===== src/rtl/count_pkg.sv =====
// Shared definitions for the count sequencer: state encoding and default widths.
package count_pkg;

    localparam int STATE_W = 3;
    localparam int DEF_W   = 4;
    localparam int DEF_PW  = 8;

    typedef enum logic [STATE_W-1:0] {
        ST_IDLE = 3'd0,
        ST_LOAD = 3'd1,
        ST_RUN  = 3'd2,
        ST_HOLD = 3'd3,
        ST_DONE = 3'd4
    } state_t;

    function automatic logic is_busy(input state_t s);
        return (s == ST_LOAD) || (s == ST_RUN) || (s == ST_HOLD);
    endfunction

endpackage


===== src/rtl/count_sequencer_if.sv =====
// Control, configuration and status bundle between the control logic and the count sequencer.
interface count_sequencer_if
    import count_pkg::*;
#(
    parameter int W  = DEF_W,
    parameter int PW = DEF_PW
) ();

    logic          start;
    logic          stop;
    logic          pause;
    logic          auto_rld;
    logic          dir_up;
    logic [PW-1:0] prescale;
    logic [W-1:0]  load_val;
    logic [W-1:0]  term_val;
    logic [W-1:0]  count;
    logic          busy;
    logic          tc_pulse;
    logic          done;

    modport master (
        output start, stop, pause, auto_rld, dir_up, prescale, load_val, term_val,
        input  count, busy, tc_pulse, done
    );

    modport slave (
        input  start, stop, pause, auto_rld, dir_up, prescale, load_val, term_val,
        output count, busy, tc_pulse, done
    );

endinterface


===== src/rtl/count_prescaler.sv =====
// Rate divider: raises tick every prescale+1 enabled cycles; owns the prescale counter pc.
module count_prescaler #(
    parameter int PW = 8
) (
    input  logic          clk,
    input  logic          rst_n,
    input  logic          en,
    input  logic          clr,
    input  logic [PW-1:0] prescale,
    output logic          tick
);

    logic [PW-1:0] pc;

    // prescale is live, so a value below pc is only matched after pc wraps naturally
    assign tick = (pc == prescale);

    // NOTE: sequential state uses non-blocking assignments so every register samples pre-edge values.
    always_ff @(posedge clk or negedge rst_n) begin
        if (!rst_n) begin
            pc <= '0;
        end else if (clr) begin
            pc <= '0;
        end else if (en) begin
            pc <= tick ? '0 : pc + 1'b1;
        end
    end

endmodule


===== src/rtl/count_sequencer.sv =====
// Sequenced up/down counter with prescaled stepping, terminal-count detection,
// one-shot or auto-reload operation, and pause/resume/abort control.
module count_sequencer
    import count_pkg::*;
#(
    parameter int W  = DEF_W,
    parameter int PW = DEF_PW
) (
    input  logic            clk,
    input  logic            rst_n,
    count_sequencer_if.slave bus
);

    state_t         state, state_nxt;
    logic [W-1:0]   count_q, count_nxt;
    logic           tc_q, tc_nxt;
    logic           busy_q, done_q;
    logic           tick;
    logic           pre_en, pre_clr;

    // The prescaler only advances while actually running; a paused RUN cycle keeps its phase.
    assign pre_en  = (state == ST_RUN) && !bus.pause;
    assign pre_clr = (state == ST_LOAD);

    count_prescaler #(.PW(PW)) u_prescaler (
        .clk      (clk),
        .rst_n    (rst_n),
        .en       (pre_en),
        .clr      (pre_clr),
        .prescale (bus.prescale),
        .tick     (tick)
    );

    // NOTE: every variable gets a default before the case so no path infers a latch.
    always_comb begin
        state_nxt = state;
        count_nxt = count_q;
        tc_nxt    = 1'b0;

        if (bus.stop) begin
            state_nxt = ST_IDLE;
        end else begin
            unique case (state)
                ST_IDLE, ST_DONE: begin
                    if (bus.start) state_nxt = ST_LOAD;
                end
                ST_LOAD: begin
                    state_nxt = ST_RUN;
                    count_nxt = bus.load_val;
                end
                ST_RUN: begin
                    if (bus.pause) begin
                        state_nxt = ST_HOLD;
                    end else if (tick) begin
                        if (count_q == bus.term_val) begin
                            tc_nxt = 1'b1;
                            if (bus.auto_rld) count_nxt = bus.load_val;
                            else              state_nxt = ST_DONE;
                        end else begin
                            count_nxt = bus.dir_up ? count_q + W'(1) : count_q - W'(1);
                        end
                    end
                end
                ST_HOLD: begin
                    if (!bus.pause) state_nxt = ST_RUN;
                end
                default: state_nxt = ST_IDLE;
            endcase
        end
    end

    always_ff @(posedge clk or negedge rst_n) begin
        if (!rst_n) begin
            state   <= ST_IDLE;
            count_q <= '0;
            tc_q    <= 1'b0;
            busy_q  <= 1'b0;
            done_q  <= 1'b0;
        end else begin
            state   <= state_nxt;
            count_q <= count_nxt;
            tc_q    <= tc_nxt;
            busy_q  <= is_busy(state_nxt);
            done_q  <= (state_nxt == ST_DONE);
        end
    end

    assign bus.count    = count_q;
    assign bus.busy     = busy_q;
    assign bus.tc_pulse = tc_q;
    assign bus.done     = done_q;

endmodule


===== src/flat_wrapper.sv =====
// flat-port wrapper written by rule: the top's interface ports become plain ports
module count_sequencer_flat import count_pkg::*;
#(
    parameter int W  = DEF_W,
    parameter int PW = DEF_PW
)
  (clk, rst_n, bus_start, bus_stop, bus_pause, bus_auto_rld, bus_dir_up, bus_prescale, bus_load_val, bus_term_val, bus_count, bus_busy, bus_tc_pulse, bus_done);
  count_sequencer_if #(.W(W), .PW(PW)) bus_i ();
  input  logic clk;
  input  logic rst_n;
  input wire logic [$bits(bus_i.start)-1:0] bus_start;
  input wire logic [$bits(bus_i.stop)-1:0] bus_stop;
  input wire logic [$bits(bus_i.pause)-1:0] bus_pause;
  input wire logic [$bits(bus_i.auto_rld)-1:0] bus_auto_rld;
  input wire logic [$bits(bus_i.dir_up)-1:0] bus_dir_up;
  input wire logic [$bits(bus_i.prescale)-1:0] bus_prescale;
  input wire logic [$bits(bus_i.load_val)-1:0] bus_load_val;
  input wire logic [$bits(bus_i.term_val)-1:0] bus_term_val;
  output wire logic [$bits(bus_i.count)-1:0] bus_count;
  output wire logic [$bits(bus_i.busy)-1:0] bus_busy;
  output wire logic [$bits(bus_i.tc_pulse)-1:0] bus_tc_pulse;
  output wire logic [$bits(bus_i.done)-1:0] bus_done;
  assign bus_i.start = bus_start;
  assign bus_i.stop = bus_stop;
  assign bus_i.pause = bus_pause;
  assign bus_i.auto_rld = bus_auto_rld;
  assign bus_i.dir_up = bus_dir_up;
  assign bus_i.prescale = bus_prescale;
  assign bus_i.load_val = bus_load_val;
  assign bus_i.term_val = bus_term_val;
  assign bus_count = bus_i.count;
  assign bus_busy = bus_i.busy;
  assign bus_tc_pulse = bus_i.tc_pulse;
  assign bus_done = bus_i.done;
  count_sequencer #(.W(W), .PW(PW)) u_core (.clk(clk), .rst_n(rst_n), .bus(bus_i));
endmodule

===== config.mk =====
export PLATFORM = ihp-sg13g2
export DESIGN_NAME = count_sequencer_flat
export DESIGN_NICKNAME = d
export VERILOG_FILES = /design/src/rtl/count_pkg.sv /design/src/rtl/count_sequencer_if.sv /design/src/rtl/count_prescaler.sv /design/src/rtl/count_sequencer.sv /design/src/flat_wrapper.sv
export SDC_FILE = /design/constraint.sdc
export NUM_CORES = 1
export LEC_CHECK = 0
export ABC_CLOCK_PERIOD_IN_PS = 1600
export BUFFER_PORTS_ARGS = -buffer_cell sg13g2_buf_2
export CAP_MARGIN = 30
export CORE_MARGIN = 24
export CORE_UTILIZATION = 52
export DETAILED_ROUTE_END_ITERATION = 8
export PLACE_DENSITY = 0.8
export SLEW_MARGIN = 20
export SYNTH_ARGS = -nofsm -noshare
export SYNTH_HDL_FRONTEND = slang
export SYNTH_SLANG_ARGS = --single-unit

===== constraint.sdc =====
create_clock -name clk -period 1.6 [get_ports clk]
set_clock_uncertainty 0.05 [all_clocks]
set_input_delay 0.32 -clock clk [delete_from_list [all_inputs] [get_ports clk]]
set_output_delay 0.32 -clock clk [all_outputs]
set_load 0.01 [all_outputs]

===== ihp-sg13g2_excerpts/config.mk =====
# From ihp-sg13g2/config.mk (excerpt)
# A value set with ?= is a default, which the design's own settings replace.
export DONT_USE_CELLS += \
sg13g2_lgcp_1 \
sg13g2_sighold \
sg13g2_slgcp_1 \
sg13g2_dfrbp_2
export IO_PLACER_V ?= Metal2
export IO_PLACER_H ?= Metal3
export MIN_ROUTING_LAYER    ?= Metal2
export MAX_ROUTING_LAYER    ?= Metal5

===== ihp-sg13g2_excerpts/tech.lef =====
# From ihp-sg13g2/lef/sg13g2_tech.lef (excerpt)
LAYER Metal1
  TYPE ROUTING ;
  DIRECTION HORIZONTAL ;
  PITCH 0.42 ;
  WIDTH 0.16 ;
END Metal1
LAYER Metal2
  TYPE ROUTING ;
  DIRECTION VERTICAL ;
  PITCH 0.48 ;
  WIDTH 0.20 ;
END Metal2
LAYER Metal3
  TYPE ROUTING ;
  DIRECTION HORIZONTAL ;
  PITCH 0.42 ;
  WIDTH 0.20 ;
END Metal3
LAYER Metal4
  TYPE ROUTING ;
  DIRECTION VERTICAL ;
  PITCH 0.48 ;
  WIDTH 0.20 ;
END Metal4
LAYER Metal5
  TYPE ROUTING ;
  DIRECTION HORIZONTAL ;
  PITCH 0.42 ;
  WIDTH 0.20 ;
END Metal5
# From ihp-sg13g2/lef/sg13g2_stdcell.lef (excerpt)
SITE CoreSite
  CLASS CORE ;
  SIZE 0.48 BY 3.78 ;
END CoreSite

===== ihp-sg13g2_excerpts/setRC.tcl =====
# From ihp-sg13g2/setRC.tcl (excerpt)
# kohm/um and pF/um, for estimates until the routed wires are extracted.
set_layer_rc -layer Metal2 -resistance 2.53519E-03 -capacitance 1.69121E-04
set_layer_rc -layer Metal3 -resistance 1.54329E-03 -capacitance 1.82832E-04
set_layer_rc -layer Metal4 -resistance 6.31424E-04 -capacitance 1.66454E-04
set_layer_rc -layer Metal5 -resistance 6.84051E-04 -capacitance 8.57431E-05
set_wire_rc -signal -resistance 2.07259E-03 -capacitance 1.73072E-04
set_wire_rc -clock -resistance 2.48603E-03 -capacitance 1.44812E-04

===== ihp-sg13g2_excerpts/cells.lib =====
/* An excerpt, not the whole library; the values are those that the flow read. It holds, for a
   selection of cell families, the type with the most total area after synthesis of the first run.
   Some cells of the worst setup path after synthesis of the first run are included. Some of that
   path's arcs have their delay table, with only the index points near the path's slews and loads.
   Of an arc's conditions, only those that set its delay on the path are kept. Further tables are
   examples, with their first few index points only. Everything else is left out. */
/* ihp-sg13g2/lib/sg13g2_stdcell_typ_1p20V_25C.lib */
library (sg13g2_stdcell_typ_1p20V_25C) {
  delay_model : table_lookup;
  capacitive_load_unit (1,pf);
  leakage_power_unit : "1pW";
  time_unit : "1ns";
  voltage_unit : "1V";
  nom_temperature : 25;
  nom_voltage : 1.2;
  operating_conditions (sg13g2_stdcell_typ_1p20V_25C) {
    process : 1;
    temperature : 25;
    voltage : 1.2;
  }
  lu_table_template (TIMING_DELAY_7x7ds1) {
    variable_1 : input_net_transition;
    variable_2 : total_output_net_capacitance;
  }
  power_lut_template (passive_POWER_7x1ds1) {
    variable_1 : input_transition_time;
  }
  cell (sg13g2_a221oi_1) {
    area : 14.5152;
    pin (Y) {
      direction : "output";
      function : "!((A1*A2)+(B1*B2)+C1)";
      timing () {
        related_pin : "A1";
        timing_sense : negative_unate;
        timing_type : combinational;
        when : "(A2 * B1 * !B2 * !C1)";
        cell_rise (TIMING_DELAY_7x7ds1) {
          index_1 ("0.0186, 0.0966");
          index_2 ("0.001, 0.0234, 0.039");
          values ( \
            "0.10679, 0.30735, 0.444921", \
            "0.135137, 0.3378, 0.475713" \
          );
        }
      }
    }
    pin (A1) {
      direction : "input";
      capacitance : 0.00296655;
    }
    pin (A2) {
      direction : "input";
      capacitance : 0.00300247;
    }
    pin (B1) {
      direction : "input";
      capacitance : 0.00292453;
    }
    pin (B2) {
      direction : "input";
      capacitance : 0.00302059;
    }
    pin (C1) {
      direction : "input";
      capacitance : 0.0028559;
    }
  }
  cell (sg13g2_and2_1) {
    area : 9.072;
    cell_leakage_power : 137.61;
    pin (X) {
      direction : "output";
      function : "(A*B)";
    }
    pin (A) {
      direction : "input";
      capacitance : 0.00254256;
    }
    pin (B) {
      direction : "input";
      capacitance : 0.00253612;
    }
  }
  cell (sg13g2_dfrbpq_1) {
    area : 48.9888;
    cell_leakage_power : 510.516;
    pin (Q) {
      direction : "output";
      function : "IQ";
    }
    pin (CLK) {
      direction : "input";
      capacitance : 0.00276968;
      internal_power () {
        rise_power (passive_POWER_7x1ds1) {
          index_1 ("0.0186, 0.0966");
          values ( \
            "0.0110468, 0.0106605" \
          );
        }
      }
    }
    pin (D) {
      direction : "input";
      capacitance : 0.00141962;
    }
    pin (RESET_B) {
      direction : "input";
      capacitance : 0.00508666;
    }
    ff (IQ,IQN) {
      clear : "RESET_B'";
      clocked_on : "CLK";
      next_state : "D";
    }
  }
  cell (sg13g2_nand2_2) {
    area : 10.8864;
    pin (Y) {
      direction : "output";
      function : "!(A*B)";
      timing () {
        related_pin : "B";
        timing_sense : negative_unate;
        timing_type : combinational;
        cell_fall (TIMING_DELAY_7x7ds1) {
          index_1 ("0.0966, 0.174");
          index_2 ("0.001, 0.0468");
          values ( \
            "0.0573555, 0.170153", \
            "0.0707263, 0.201703" \
          );
        }
      }
    }
    pin (A) {
      direction : "input";
      capacitance : 0.00559162;
    }
    pin (B) {
      direction : "input";
      capacitance : 0.00571313;
    }
  }
  cell (sg13g2_nor2_1) {
    area : 7.2576;
    cell_leakage_power : 82.9235;
    pin (Y) {
      direction : "output";
      function : "!(A+B)";
    }
    pin (A) {
      direction : "input";
      capacitance : 0.00304068;
    }
    pin (B) {
      direction : "input";
      capacitance : 0.00291906;
    }
  }
  cell (sg13g2_nor4_2) {
    area : 21.7728;
    pin (Y) {
      direction : "output";
      function : "!(A+B+C+D)";
      timing () {
        related_pin : "A";
        timing_sense : negative_unate;
        timing_type : combinational;
        cell_rise (TIMING_DELAY_7x7ds1) {
          index_1 ("0.0186, 0.0966, 0.174");
          index_2 ("0.001, 0.0468, 0.078");
          values ( \
            "0.111204, 0.386114, 0.570494", \
            "0.13666, 0.41212, 0.597162", \
            "0.153314, 0.431654, 0.616906" \
          );
        }
      }
    }
    pin (A) {
      direction : "input";
      capacitance : 0.00575888;
    }
    pin (B) {
      direction : "input";
      capacitance : 0.00571716;
    }
    pin (C) {
      direction : "input";
      capacitance : 0.00567206;
    }
    pin (D) {
      direction : "input";
      capacitance : 0.00553397;
    }
  }
  cell (sg13g2_o21ai_1) {
    area : 9.072;
    pin (Y) {
      direction : "output";
      function : "!((A1+A2)*B1)";
      timing () {
        related_pin : "B1";
        timing_sense : negative_unate;
        timing_type : combinational;
        when : "(!A1 * A2)";
        cell_fall (TIMING_DELAY_7x7ds1) {
          index_1 ("0.0186, 0.0966");
          index_2 ("0.001, 0.0234");
          values ( \
            "0.0305325, 0.125421", \
            "0.0513187, 0.164905" \
          );
        }
      }
    }
    pin (A1) {
      direction : "input";
      capacitance : 0.00337155;
    }
    pin (A2) {
      direction : "input";
      capacitance : 0.0033406;
    }
    pin (B1) {
      direction : "input";
      capacitance : 0.00320963;
    }
  }
  cell (sg13g2_xor2_1) {
    area : 14.5152;
    cell_leakage_power : 184.817;
    pin (X) {
      direction : "output";
      function : "(A^B)";
    }
    pin (A) {
      direction : "input";
      capacitance : 0.00574527;
    }
    pin (B) {
      direction : "input";
      capacitance : 0.00513561;
    }
  }
}

== Yosys cells after proc, flatten, opt, wreduce, memory -nomap -nowiden ==
Cells that the tools add are included.

* Logic and storage cells: 54
* Bits of input ports: 23
* Output and inout port bits: 7
* Flip-flop bits (word level): 18

* Reductions and logical operators: 9
* $add $sub $neg: 3
* Multiplexer cells: 22
* Equal/unequal tests: 13
* Bitwise gates (word level): 1

{| class="wikitable"
|+ Operators by type and width
! operator !! number
|-
| two-way mux 8 bit || 3
|-
| two-way mux 3 bit || 7
|-
| two-way mux 4 bit || 5
|-
| equality test 3 x 2 -> 1 bit, second input constant || 4
|-
| one-hot mux 3 bit (4 select lines) || 1
|-
| adder 8 x 1 -> 8 bit, second input constant || 1
|-
| equality test 8 bit || 1
|-
| one-hot mux 4 bit (2 select lines) || 1
|-
| equality test 3 x 1 -> 1 bit, second input constant || 2
|-
| equality test 3 bit, second input constant || 2
|-
| two-way mux 1 bit || 5
|-
| AND reduction 5 bit || 1
|-
| adder 4 x 1 -> 4 bit, second input constant || 1
|-
| equality test 4 bit || 1
|-
| inequality test 2 bit, second input constant || 2
|-
| nonzero test 2 bit || 2
|-
| subtractor 4 x 1 -> 4 bit, second input constant || 1
|-
| logical NOT 3 bit || 1
|-
| inequality test 3 bit, second input constant || 1
|-
| logical OR 1 bit || 2
|-
| OR reduction 2 bit || 1
|-
| logical AND 1 bit || 1
|-
| logical NOT 1 bit || 1
|-
| inverter 1 bit || 1
|}

== Depth between registers and ports, before layout ==
Gate-level depths: netlist of the first run.

* Depth after elaboration: 9
* Gate-level depth with buffers: 8
* Gate-level depth less buffers: 6

== Cells and area by module ==
Synthesis of the first run repeated with hierarchy kept, for this count alone.

* Cell total of the unflattened synthesis: 141
* Area total of the unflattened synthesis: 2091.7 um2

{| class="wikitable"
|+ By module, submodules not included
! module !! cells each !! area each (um2) !! instances !! sequential area each (um2)
|-
| count_sequencer || 78 || 1113.8 || 1 || 440.9
|-
| count_prescaler || 63 || 977.9 || 1 || 391.9
|}

== Worst setup path after synthesis of the first run ==
OpenSTA, ideal clock, no wires.

* Path type: input to register
* Start: in bus_prescale[0]
* End: reg u_core.count_q[0] (netlist: u_core.bus.count[0])
* Buffers on the path: 0
* Library setup time: 126 ps
* Stages on the path: 6
* Arrival time: 1163 ps
* Path slack: 261 ps
* Data required time: 1424 ps
* Cells stage by stage: xor2_1 nor4_2 nand2_2 a221oi_1 a21o_1 o21ai_1

* Word-level cells in the longest chain between the ends: 3

{| class="wikitable"
|+ Ends and longest elaborated chain
! element !! RTL line !! source
|-
| from (decl) || flat_wrapper.sv:16 || <nowiki>input wire logic [$bits(bus_i.prescale)-1:0] bus_prescale;</nowiki>
|-
| equality test 8 bit || count_prescaler.sv:16 || <nowiki>assign tick = (pc == prescale);</nowiki>
|-
| inequality test 2 bit (no source line) || - ||
|-
| AND reduction 5 bit (no source line) || - ||
|-
| to (signal assigned) || count_sequencer.sv:81 || <nowiki>count_q <= count_nxt;</nowiki>
|-
| to (decl) || count_sequencer.sv:15 || <nowiki>logic [W-1:0] count_q, count_nxt;</nowiki>
|}

No other way between the ends.
A chain may end at the register's enable or synchronous reset.

== Worst setup path in the final report of the first run ==
* Start: reg u_core.u_prescaler.pc[0]
* End: reg u_core.count_q[0] (netlist: u_core.bus.count[0])

* Word-level cells in the longest chain between the ends: 3

{| class="wikitable"
|+ Ends and longest elaborated chain
! element !! RTL line !! source
|-
| from (decl) || count_prescaler.sv:13 || <nowiki>logic [PW-1:0] pc;</nowiki>
|-
| from (signal assigned) || count_prescaler.sv:25 || <nowiki>pc <= tick ? '0 : pc + 1'b1;</nowiki>
|-
| equality test 8 bit || count_prescaler.sv:16 ||
|-
| inequality test 2 bit (no source line) || - ||
|-
| AND reduction 5 bit (no source line) || - ||
|}

No other way between the ends.

== Use of the excerpt's cells after synthesis of the first run ==
{| class="wikitable"
|+ Instances and area
! cell !! number !! area of all instances (um2)
|-
| dfrbpq_1 || 17 || 832.8
|-
| xor2_1 || 14 || 203.2
|-
| nor2_1 || 13 || 94.3
|-
| and2_1 || 8 || 72.6
|-
| o21ai_1 || 8 || 72.6
|-
| nor4_2 || 2 || 43.5
|-
| a221oi_1 || 2 || 29.0
|-
| nand2_2 || 1 || 10.9
|-
| types not in the excerpt (20) || 64 || 656.7
|-
| total || 129 || 2015.7
|}

== Worst setup path after synthesis of the first run, arc by arc ==
OpenSTA, ideal clock, no wires.

* Path type: input to register
* Input arrival: 0.3200 ns

{| class="wikitable"
|+ Arc by arc
! cell !! pins !! transitions !! input slew (ns) !! fanout !! load capacitance (pF) !! cell delay (ns)
|-
| xor2_1 || B->X || fall->fall || 0.0000 || 1 || 0.0058 || 0.0866
|-
| nor4_2 || A->Y || fall->rise || 0.0601 || 2 || 0.0090 || 0.1731
|-
| nand2_2 || B->Y || rise->fall || 0.1399 || 7 || 0.0205 || 0.1171
|-
| a221oi_1 || A1->Y || fall->rise || 0.0895 || 5 || 0.0151 || 0.2597
|-
| a21o_1 || A1->X || rise->rise || 0.2546 || 1 || 0.0033 || 0.1689
|-
| o21ai_1 || B1->Y || rise->fall || 0.0360 || 1 || 0.0014 || 0.0371
|}

* Arrival time: 1.1625 ns
* Data required time: 1.4235 ns
* Path slack: 0.2610 ns

==> results of run 1 <==
[sequential cells by signal, summed over array words and instances, names as in the netlist]
signal,flops
u_core.u_prescaler.pc,8
u_core.bus.busy,1
u_core.bus.done,1
u_core.bus.count,4
u_core.bus.tc_pulse,1
u_core.state,2
[logic make-up (layout without fill, tap and decap cells)]
kind of cell           after synthesis  in the layout  share of synthesized area
flip-flops                          17             17                      0.413
buffers and inverters                6             44                     0.0216
XOR/XNOR                            19             19                      0.137
AND/OR/NAND/NOR                     65             65                      0.305
multiplexers                         2              2                     0.0189
AO/OA/AOI/OAI                       20             20                      0.104
[critical path: cells and delay by family, from the launching register on]
kind / cells / cell delay [ns]
xor+xnor: 1 / 0.13
compound gates: 3 / 0.54
flops: 1 / 0.24
simple gates: 2 / 0.29
[metal layers]
metal	routed length [µm]	vias to the layer above	GRT usage	share of wire
Metal5	0	-	0	0
Metal4	80	0	0	0.019
Metal3	1810	12	0.0742	0.44
Metal2	2240	464	0.130	0.54
Metal1	-	534	-	-
[layout make-up]
class | instances | area, µm² | area share
multi-input combinational | 106 | 1140 | 0.487
sequential | 17 | 833 | 0.356
clock buffer | 5 | 45.4 | 0.0194
inverter | 4 | 21.8 | 0.00930
clock inverter | 3 | 16.3 | 0.00698
timing repair buffer | 32 | 285 | 0.122
[report_power, final]
part	switching, W	total (W)	internal (W)
clock	0.0000956	0.000163	0.0000675
sequential	0.0000820	0.000771	0.000689
combinational	0.000156	0.000311	0.000155
[layout by cell type, fill, tap and decap left out, drive strengths merged]
master	netlist	layout
nor4	5	5
xor2	14	14
or3	2	2
xnor2	5	5
nor2	13	13
nor3	4	4
nand3	6	6
a21o	4	4
buf	2	37
nand3b	1	1
and4	4	4
a22oi	2	2
mux2	2	2
nand4	1	1
and2	8	8
inv	4	7
o21ai	8	8
dfrbpq	17	17
nor2b	6	6
a21oi	4	4
a221oi	2	2
or2	1	1
nand2b	3	3
nand2	11	11
[per-stage QoR]
stage	std cells	cell area, µm²	util
after floorplan	129	2020	-
after global placement	159	2280	0.649
after detailed placement	159	2280	0.649
after CTS	167	2340	0.667
after global routing	167	2340	0.667
final	167	2340	0.667
[worst paths after layout]
kind | startpoint | to | slack [ns]
worst max-delay path | u_core.u_prescaler.pc[0] | u_core.bus.count[0] | 0.24
min in group asynchronous | rst_n | u_core.u_prescaler.pc[5] | 0.25
worst min register to register | u_core.u_prescaler.pc[5] | u_core.u_prescaler.pc[5] | 0.30
max in group asynchronous | rst_n | u_core.bus.count[0] | 0.94
worst max register to register | u_core.u_prescaler.pc[0] | u_core.bus.count[0] | 0.24
worst min-delay path | bus_stop | u_core.state[0] | 0.24
==> results.txt, run 1 <==
status: finished, final reports clean
Final Power: 0.00124 W
antenna violations before repair: 0
Leakage: 82.5 nW
CP max FO: 5
share of layout cells above drive strength 1: 0.228
mapped cell area: 2020 µm²
register area share after synthesis: 0.413
Primary FF master, synth: dfrbpq_1
Cells after Synth: 129
Tightest Pin Transition: 0.327 ns
Yosys warning count: 1
DP Wirelength: 3.30 mm
max incr delay on CP: 0.31 ns
total setup buffers inserted after CTS: 0
clock slew at reported path FFs: 0.06 ns
Port Buffers: 29
Die Y: 110 µm
# diodes: 0
RSZ-0062 raised after global routing: no
CTS tree: done
critical path required time: 1.62 ns
commonest cells in the netlist: 17 x dfrbpq_1, 14 x xor2_1, 13 x nor2_1
cell with the most instances after synthesis: dfrbpq_1
CTS Hold Bufs: 0
area grow syn2layout: 16.1%
1st-iter DRT viols: 90
largest area contributor in the synthesized netlist: dfrbpq_1
worst min path class: in2reg
via count of the first global-routing pass: 993
Via density: 6.05
final setup margin: 0.237 ns
first-pass GRT wire length: 6.49 mm
CTS root buf: buf_2
final WL: 4.12 mm
die area: 12200 µm²
critical path startpoint category: register
fmax: 733 MHz
CTS resizes: 0
pins over their slew limit: 0
post-route ant nets: 0
WP data arrival: 1.39 ns
via count: 1010
Tmin final: 1.36 ns
# clock sinks: 17
row count: 15
final hold vios: 0
post-route setup TNS: 0 ns
hold path depth: 2
Netlist cell types: 28
Max clock buf depth: 2
critical-path cell list: xor2_1 -> nor4_2 -> nand2_2 -> a221oi_1 -> a21o_1 -> o21ai_1
core area: 3510 µm²
Initial Util: 0.574
DIE WIDTH: 110 µm
routability congestion estimate: 0.523
CTS Buf Count: 5
Tapcells: 0
Worst-Skew Late Latency: 0.19 ns
Seq cells post-synth: 17
wire per inst: 24.7 µm
Setup Viol. Count Final: 0
largest net degree at the start of global routing: 9
Critical Path Sink Type: register
nets: 189
total track usage: 0.0494
maxcap violations: 0
Reg2Reg Depth: 6
FILL cells: 187
critical path's slowest cell: a221oi_1
grt ovf: 0
DP Worst Slack: 0.106 ns
# H-tree levels: 2
Avg Inst Size Synth: 15.6 µm²
max-fanout violation count: 0
worst vdd ir: 2.69 mV
syn nets: 152
power per cell area: 532 nW/µm²
final period utilization: 0.852
top post-synthesis cells by area: dfrbpq_1 41%, xor2_1 10%, nor2_1 4.7%, and2_1 3.6%, nand2_1 3.6%
num ports: 30
DR DRC count: 0
Slew HR: 0.870
hold_ws: 0.239 ns
drt pass-1 iters: 4
Yosys top cell area share: 0.413
Setup CP Type: reg2reg
No activity file was read; power rests on OpenSTA's default activity.
==> run 2, diff against run 1 <==
--- a/config.mk
+++ b/config.mk
@@ -5,7 +5,8 @@
 export SDC_FILE = /design/constraint.sdc
 export NUM_CORES = 1
 export LEC_CHECK = 0
-export ABC_CLOCK_PERIOD_IN_PS = 1600
+export ABC_AREA = 1
+export ABC_CLOCK_PERIOD_IN_PS = 1700
 export BUFFER_PORTS_ARGS = -buffer_cell sg13g2_buf_2
 export CAP_MARGIN = 30
 export CORE_MARGIN = 24
==> constraint.sdc (replaced) <==
create_clock -name clk -period 1.7 [get_ports clk]
set_clock_uncertainty 0.05 [all_clocks]
set_input_delay 0.34 -clock clk [delete_from_list [all_inputs] [get_ports clk]]
set_output_delay 0.34 -clock clk [all_outputs]
set_load 0.01 [all_outputs]
==> run 2 against run 1 <==
Effect of this change: critical path type unchanged; worst setup slack improved by 0.31 ns; critical path depth rose by 2; sequential cell count did not move; synthesized cell count rose by 20%; hold slack improved by 0.057 ns; design area rose by 3.3%; register-to-register slack improved by 0.31 ns; area after synthesis rose by 3.2%.
==> results.txt, run 2 <==
status: finished, final reports clean
area grow syn2layout: 16.3%
DP Worst Slack: 0.414 ns (+0.308 ns)
total track usage: 0.0481 (-0.00134)
Setup Viol. Count Final: 0 (unchanged)
power per cell area: 562 nW/µm² (+5.6%)
Metal3 routed wirelength: 1.66 mm (-7.9%)
DIE WIDTH: 111 µm (+0.88%)
post-route ant nets: 0 (unchanged)
max-fanout violation count: 0 (unchanged)
mux cell area share after synthesis: 0 (-0.0189)
Tapcells: 0 (unchanged)
Seq cells post-synth: 17 (unchanged)
routed wl Metal4: 99 µm (+24%)
placed instance count: 186 (+17%)
Critical R2R Launch: u_core.u_prescaler.pc[6]
Leakage: 93.9 nW (+14%)
Slew HR: 0.911 (+0.0410)
Via density: 5.41 (-11%)
largest net degree at the start of global routing: 9 (unchanged)
row count: 16 (+1)
Die Y: 111 µm (+0.88%)
Most flops, register: u_core.u_prescaler.pc
RSZ-0062 raised after global routing: no
WP data arrival: 1.17 ns (-0.22 ns)
register area share after synthesis: 0.401 (-0.0126)
area share of and/or/nand/nor cells after synthesis: 0.380 (+0.0753)
CTS Hold Bufs: 0 (unchanged)
first-pass GRT wire length: 6.57 mm (+1.2%)
Setup CP Type: reg2reg
CTS tree: done
Critical Path Sink Type: register
Max clock buf depth: 2 (unchanged)
die area: 12400 µm² (+1.8%)
CTS resizes: 0 (unchanged)
critical path startpoint category: register
post-route setup TNS: 0 ns (unchanged)
Setup crit end: u_core.u_prescaler.pc[2]
maxcap violations: 0 (unchanged)
FILL cells: 224 (+20%)
syn nets: 178 (+17%)
max reg flops: 8 (unchanged)
num ports: 30 (unchanged)
Avg Inst Size Synth: 13.4 µm² (-14%)
commonest cells in the netlist: 41 x nand2_1, 18 x nor2_1, 17 x dfrbpq_1
Initial Util: 0.547 (-0.0274)
CTS root buf: buf_2
FF-to-FF End: u_core.u_prescaler.pc[2]
DP Wirelength: 3.29 mm (-0.29%)
CP max FO: 6 (+1)
Primary FF master, synth: dfrbpq_1
largest area contributor in the synthesized netlist: dfrbpq_1
Tmin final: 1.15 ns (-0.210 ns)
Tightest Pin Transition: 0.224 ns (-0.103 ns)
share of layout cells above drive strength 1: 0.232 (+0.00441)
mapped cell area: 2080 µm² (+3.2%)
final WL: 4.06 mm (-1.7%)
drt pass-1 iters: 4 (unchanged)
grt ovf: 0 (unchanged)
Reg2Reg Depth: 8 (+2)
final period utilization: 0.679 (-0.173)
core area: 3800 µm² (+8.3%)
XOR/XNOR Fraction of Synth Area: 0.147 (+0.00978)
clock slew at reported path FFs: 0.06 ns (about the same)
# clock sinks: 17 (unchanged)
via count of the first global-routing pass: 1075 (+8.3%)
antenna violations before repair: 0 (unchanged)
commonest non-fill, non-tap cell in the layout: nand2_1
Netlist cell types: 21 (-25%)
Metal2 WL: 2.29 mm (+2.5%)
1st-iter DRT viols: 44 (-51%)
final setup margin: 0.546 ns (+0.310 ns)
pins over their slew limit: 0 (unchanged)
wire per inst: 20.9 µm (-15%)
fmax: 867 MHz (+18%)
nets: 216 (+14%)
total setup buffers inserted after CTS: 0 (unchanged)
most frequent cells in the layout: 41 x nand2_1, 34 x buf_2, 18 x inv_1, 18 x nor2_1, 17 x dfrbpq_1
# H-tree levels: 2 (unchanged)
# diodes: 0 (unchanged)
Port Buffers: 29 (unchanged)
critical path required time: 1.71 ns (+0.09 ns)
largest family of logic cells by synthesized area: simple AND/OR/NAND/NOR gates
Yosys warning count: 1 (unchanged)
Worst-Skew Late Latency: 0.18 ns (about the same)
CTS Buf Count: 5 (unchanged)
Compound-Gate Fraction of Synth Area: 0.0227 (-0.0817)
cell with the most instances after synthesis: nand2_1
top post-synthesis cells by area: dfrbpq_1 40%, nand2_1 14%, xnor2_1 7.7%, xor2_1 7.0%, nor2_1 6.3%
Non-Filler Instances: 194 (+16%)
R2R Setup Slk: 0.55 ns (+0.31 ns)
worst min path class: in2async
routability congestion estimate: 0.498 (-4.8%)
via count: 1050 (+4.0%)
DR DRC count: 0 (unchanged)
Critical path origin: u_core.u_prescaler.pc[6]
worst vdd ir: 3.60 mV (+34%)
Cells after Synth: 155 (+20%)
final hold vios: 0 (unchanged)
Yosys top cell area share: 0.401 (-0.0126)
==> run 2: changes by cell type after synthesis, moves of 3 or more <==
| cell | delta |
|---|---|
| a21o_1 | -4 |
| and2_1 | -8 |
| and4_1 | -4 |
| inv_1 | +11 |
| nand2_1 | +31 |
| nor2_1 | +5 |
| nor2_2 | +4 |
| nor4_1 | -3 |
| o21ai_1 | -7 |
| xnor2_1 | +6 |
| xor2_1 | -4 |
==> run 2: logic make-up after synthesis <==
family	count (synthesis)
compound gates	5
flops	17
xor+xnor	21
simple gates	95
buf+inv	17
==> run 2: worst min path at each step <==
stage / start / end / slack (ns)
floorplan: u_core.u_prescaler.pc[2] / u_core.u_prescaler.pc[2] / 0.25
global placement: u_core.u_prescaler.pc[2] / u_core.u_prescaler.pc[2] / 0.28
detailed placement: u_core.u_prescaler.pc[2] / u_core.u_prescaler.pc[2] / 0.28
CTS: bus_start / u_core.bus.busy / 0.29
global route: rst_n / u_core.bus.busy / 0.28
finish: rst_n / u_core.bus.busy / 0.30
==> run 2: power by group <==
group	internal, W	switching, W	total (W)
clock	0.0000638	0.0000926	0.000156
sequential	0.000689	0.0000942	0.000784
combinational	0.000206	0.000213	0.000419
total	0.000959	0.000400	0.00136
==> run 2: routing by layer <==
metal / global-route usage / up-vias / part of all wire
Metal5: 0 / - / 0
Metal4: 0 / 0 / 0.024
Metal3: 0.0725 / 31 / 0.41
Metal2: 0.126 / 449 / 0.56
Metal1: - / 570 / -
==> run 2: critical path, stage by stage, from the launching register on <==
cell and delay [ns]:
dfrbpq_1 0.24, xnor2_1 0.12, inv_1 0.05, nor2_1 0.05, nand2_1 0.06, nor2_2 0.11
nor2b_1 0.07, nor2_1 0.19, nor3_1 0.09
==> run 2: layout make-up <==
| cell class | instances | area (µm²) | share of cell area |
|---|---|---|---|
| clock buffers | 5 | 45.4 | 0.0188 |
| repair buffers | 31 | 278 | 0.115 |
| inverters | 17 | 103 | 0.0428 |
| clock inverters | 3 | 16.3 | 0.00675 |
| multi-input cells | 121 | 1140 | 0.473 |
| flip-flops and latches | 17 | 833 | 0.344 |
==> run 2: metrics by stage <==
| step | util | hold WS, ns | area [µm²] | total power (W) |
|---|---|---|---|---|
| after floorplan | - | 0.254 | 2080 | 0.00107 |
| after global placement | 0.620 | 0.275 | 2360 | 0.00119 |
| after detailed placement | 0.620 | 0.283 | 2360 | 0.00121 |
| after CTS | 0.636 | 0.291 | 2420 | 0.00137 |
| after global routing | 0.636 | 0.282 | 2420 | 0.00145 |
| final | 0.636 | 0.295 | 2420 | 0.00136 |
==> run 3, diff against run 2 <==
--- a/config.mk
+++ b/config.mk
@@ -6,7 +6,7 @@
 export NUM_CORES = 1
 export LEC_CHECK = 0
 export ABC_AREA = 1
-export ABC_CLOCK_PERIOD_IN_PS = 1700
+export ABC_CLOCK_PERIOD_IN_PS = 1200
 export BUFFER_PORTS_ARGS = -buffer_cell sg13g2_buf_2
 export CAP_MARGIN = 30
 export CORE_MARGIN = 24
==> constraint.sdc (replaced) <==
create_clock -name clk -period 1.2 [get_ports clk]
set_clock_uncertainty 0.05 [all_clocks]
set_input_delay 0.24 -clock clk [delete_from_list [all_inputs] [get_ports clk]]
set_output_delay 0.24 -clock clk [all_outputs]
set_load 0.01 [all_outputs]
==> run 3 against run 2 <==
Effect of this change: power increased by 43%; hold slack got worse by 0.11 ns; sequential power increased by 38%; clock-buffer cell count unchanged; global-route usage about the same; design area increased by 2.6%; first-iteration DRC count increased by 6.8%; clock power increased by 42%; worst setup slack got worse by 0.43 ns; register-to-register slack got worse by 0.43 ns; routed wire length decreased by 3.4%; critical path type unchanged; highest routed layer unchanged.
==> results.txt, run 3 (synthesis results as in run 2) <==
final period utilization: 0.902 (+0.223)
critical-path cell list: xnor2_1 -> inv_1 -> nor2_1 -> nand2_1 -> nor2_2 -> buf_1 -> nand2_1 -> nand2_1 -> nand2_1 -> nand2_1 -> nand2_1
max incr delay on CP: 0.22 ns (-0.02 ns)
largest net degree at the start of global routing: 9 (unchanged)
# diodes: 0 (unchanged)
critical path's top delay family: simple AND/OR/NAND/NOR gates
Register Area: 840 µm² (+0.87%)
critical path required time: 1.23 ns (-0.48 ns)
design area: 2480 µm² (+2.6%)
power per cell area: 783 nW/µm² (+39%)
placed cell areas: 2410 µm² (+2.2%)
via count: 1041 (-0.86%)
hold_ws: 0.186 ns (-0.109 ns)
max reg flops: 8 (unchanged)
most frequent cells in the layout: 41 x nand2_1, 34 x buf_2, 18 x inv_1
Initial Util: 0.547 (unchanged)
core area: 3800 µm² (unchanged)
Worst-Skew Late Latency: 0.19 ns (about the same)
routability congestion estimate: 0.503 (+1.0%)
antenna violations before repair: 0 (unchanged)
Reg2Reg Depth: 11 (+3)
Final Power: 0.00194 W (+43%)
Max clock buf depth: 2 (unchanged)
CTS root buf: buf_2
pins over their slew limit: 0 (unchanged)
max-fanout violation count: 0 (unchanged)
post-route ant nets: 0 (unchanged)
most used cell, CP: nand2_1
Slew HR: 0.908 (-0.00249)
Tmin final: 1.08 ns (-0.0718 ns)
1st-iter DRT viols: 47 (+6.8%)
# clock sinks: 17 (unchanged)
status: finished, final reports clean
Tapcells: 0 (unchanged)
Critical Path Sink Type: register
post-layout util: 0.652 (+0.0162)
DR DRC count: 0 (unchanged)
final hold vios: 0 (unchanged)
maxcap violations: 0 (unchanged)
Min-Delay Startpoint: bus_start
nets: 223 (+3.2%)
CP max FO: 4 (-2)
area grow syn2layout: 19.3%
RSZ-0062 raised after global routing: yes
commonest non-fill, non-tap cell in the layout: nand2_1
DIE WIDTH: 111 µm (unchanged)
clock slew at reported path FFs: 0.06 ns (about the same)
share of layout cells above drive strength 1: 0.249 (+0.0168)
num ports: 30 (unchanged)
die area: 12400 µm² (unchanged)
CTS Buf Count: 5 (unchanged)
sum of buffers and inverters on the critical path: 2 (+1)
Tightest Pin Transition: 0.230 ns (+0.00626 ns)
Die Y: 111 µm (unchanged)
Setup Viol. Count Final: 0 (unchanged)
total track usage: 0.0479 (-0.000167)
first-pass GRT wire length: 6.39 mm (-2.6%)
via count of the first global-routing pass: 1079 (+0.37%)
fmax: 924 MHz (+6.6%)
multi-input combinational cell area: 1150 µm² (+0.32%)
# H-tree levels: 2 (unchanged)
WP data arrival: 1.11 ns (-0.06 ns)
Port Buffers: 29 (unchanged)
R2R Setup Slk: 0.12 ns (-0.43 ns)
CTS tree: done
grt ovf: 0 (unchanged)
DP Wirelength: 3.29 mm (about the same)
Setup CP Type: reg2reg
worst min path class: in2reg
Critical R2R Launch: u_core.u_prescaler.pc[6]
worst vdd ir: 8.37 mV (+130%)
drt pass-1 iters: 4 (unchanged)
Via density: 5.18 (-4.3%)
hold path depth: 3
final WL: 3.92 mm (-3.4%)
CTS Hold Bufs: 0 (unchanged)
Leakage: 94.7 nW (+0.81%)
critical path startpoint category: register
critical path's slowest cell: dfrbpq_2
FILL cells: 209 (-6.7%)
Hold Path Sink: u_core.state[0]
row count: 16 (unchanged)
wire per inst: 19.5 µm (-6.7%)
FF-to-FF End: u_core.bus.busy
Most flops, register: u_core.u_prescaler.pc
==> run 3: routing by layer <==
metal	routed length [µm]	up-vias	global-route usage	part of all wire
Metal1	-	583	-	-
Metal2	2140	442	0.126	0.55
Metal3	1700	16	0.0722	0.43
Metal4	84	0	0	0.021
Metal5	0	-	0	0
==> run 3: timing repair <==
action,CTS,global route
setup endpoints to repair,0,7
setup buffers,0,0
gates resized for setup,0,5
==> run 3: worst max-delay path by stage <==
| stage | startpoint | depth (start not counted) | to |
|---|---|---|---|
| finish | u_core.u_prescaler.pc[6] | 11 | u_core.bus.busy |
| global route | u_core.u_prescaler.pc[6] | 11 | u_core.bus.busy |
| CTS | u_core.u_prescaler.pc[6] | 11 | u_core.bus.busy |
| detailed placement | bus_prescale[6] | 12 | u_core.bus.busy |
| global placement | bus_term_val[1] | 10 | u_core.bus.count[0] |
| floorplan | u_core.bus.count[2] | 9 | u_core.bus.count[3] |
==> run 3: power by group <==
part / switching [W] / total [W] / internal [W]
registers: 0.0000981 / 0.00108 / 0.000985
clock network: 0.000131 / 0.000222 / 0.0000903
logic: 0.000326 / 0.000636 / 0.000310
==> run 3: layout make-up <==
| cell class | instances | share of cell area |
|---|---|---|
| Multi-Input combinational cell | 121 | 0.462 |
| Sequential cell | 17 | 0.339 |
| Timing Repair Buffer | 38 | 0.132 |
| Inverter | 17 | 0.0417 |
| Clock buffer | 5 | 0.0183 |
| Clock inverter | 3 | 0.00658 |
==> run 3: through the flow <==
step | instances | TNS, ns | setup slack [ns]
2_1_floorplan | 155 | 0 | 0.195
5_1_grt | 201 | -0.00999 | -0.00999
4_1_cts | 201 | 0 | 0.0670
3_5_place_dp | 193 | 0 | 0.0357
6_report | 201 | 0 | 0.118
3_3_place_gp | 193 | 0 | 0.0636
==> run 3: worst min-delay path, cell delays in order <==
cell	delay, ns
buf_2	0.06
nand2b_1	0.05
nand2_1	0.05
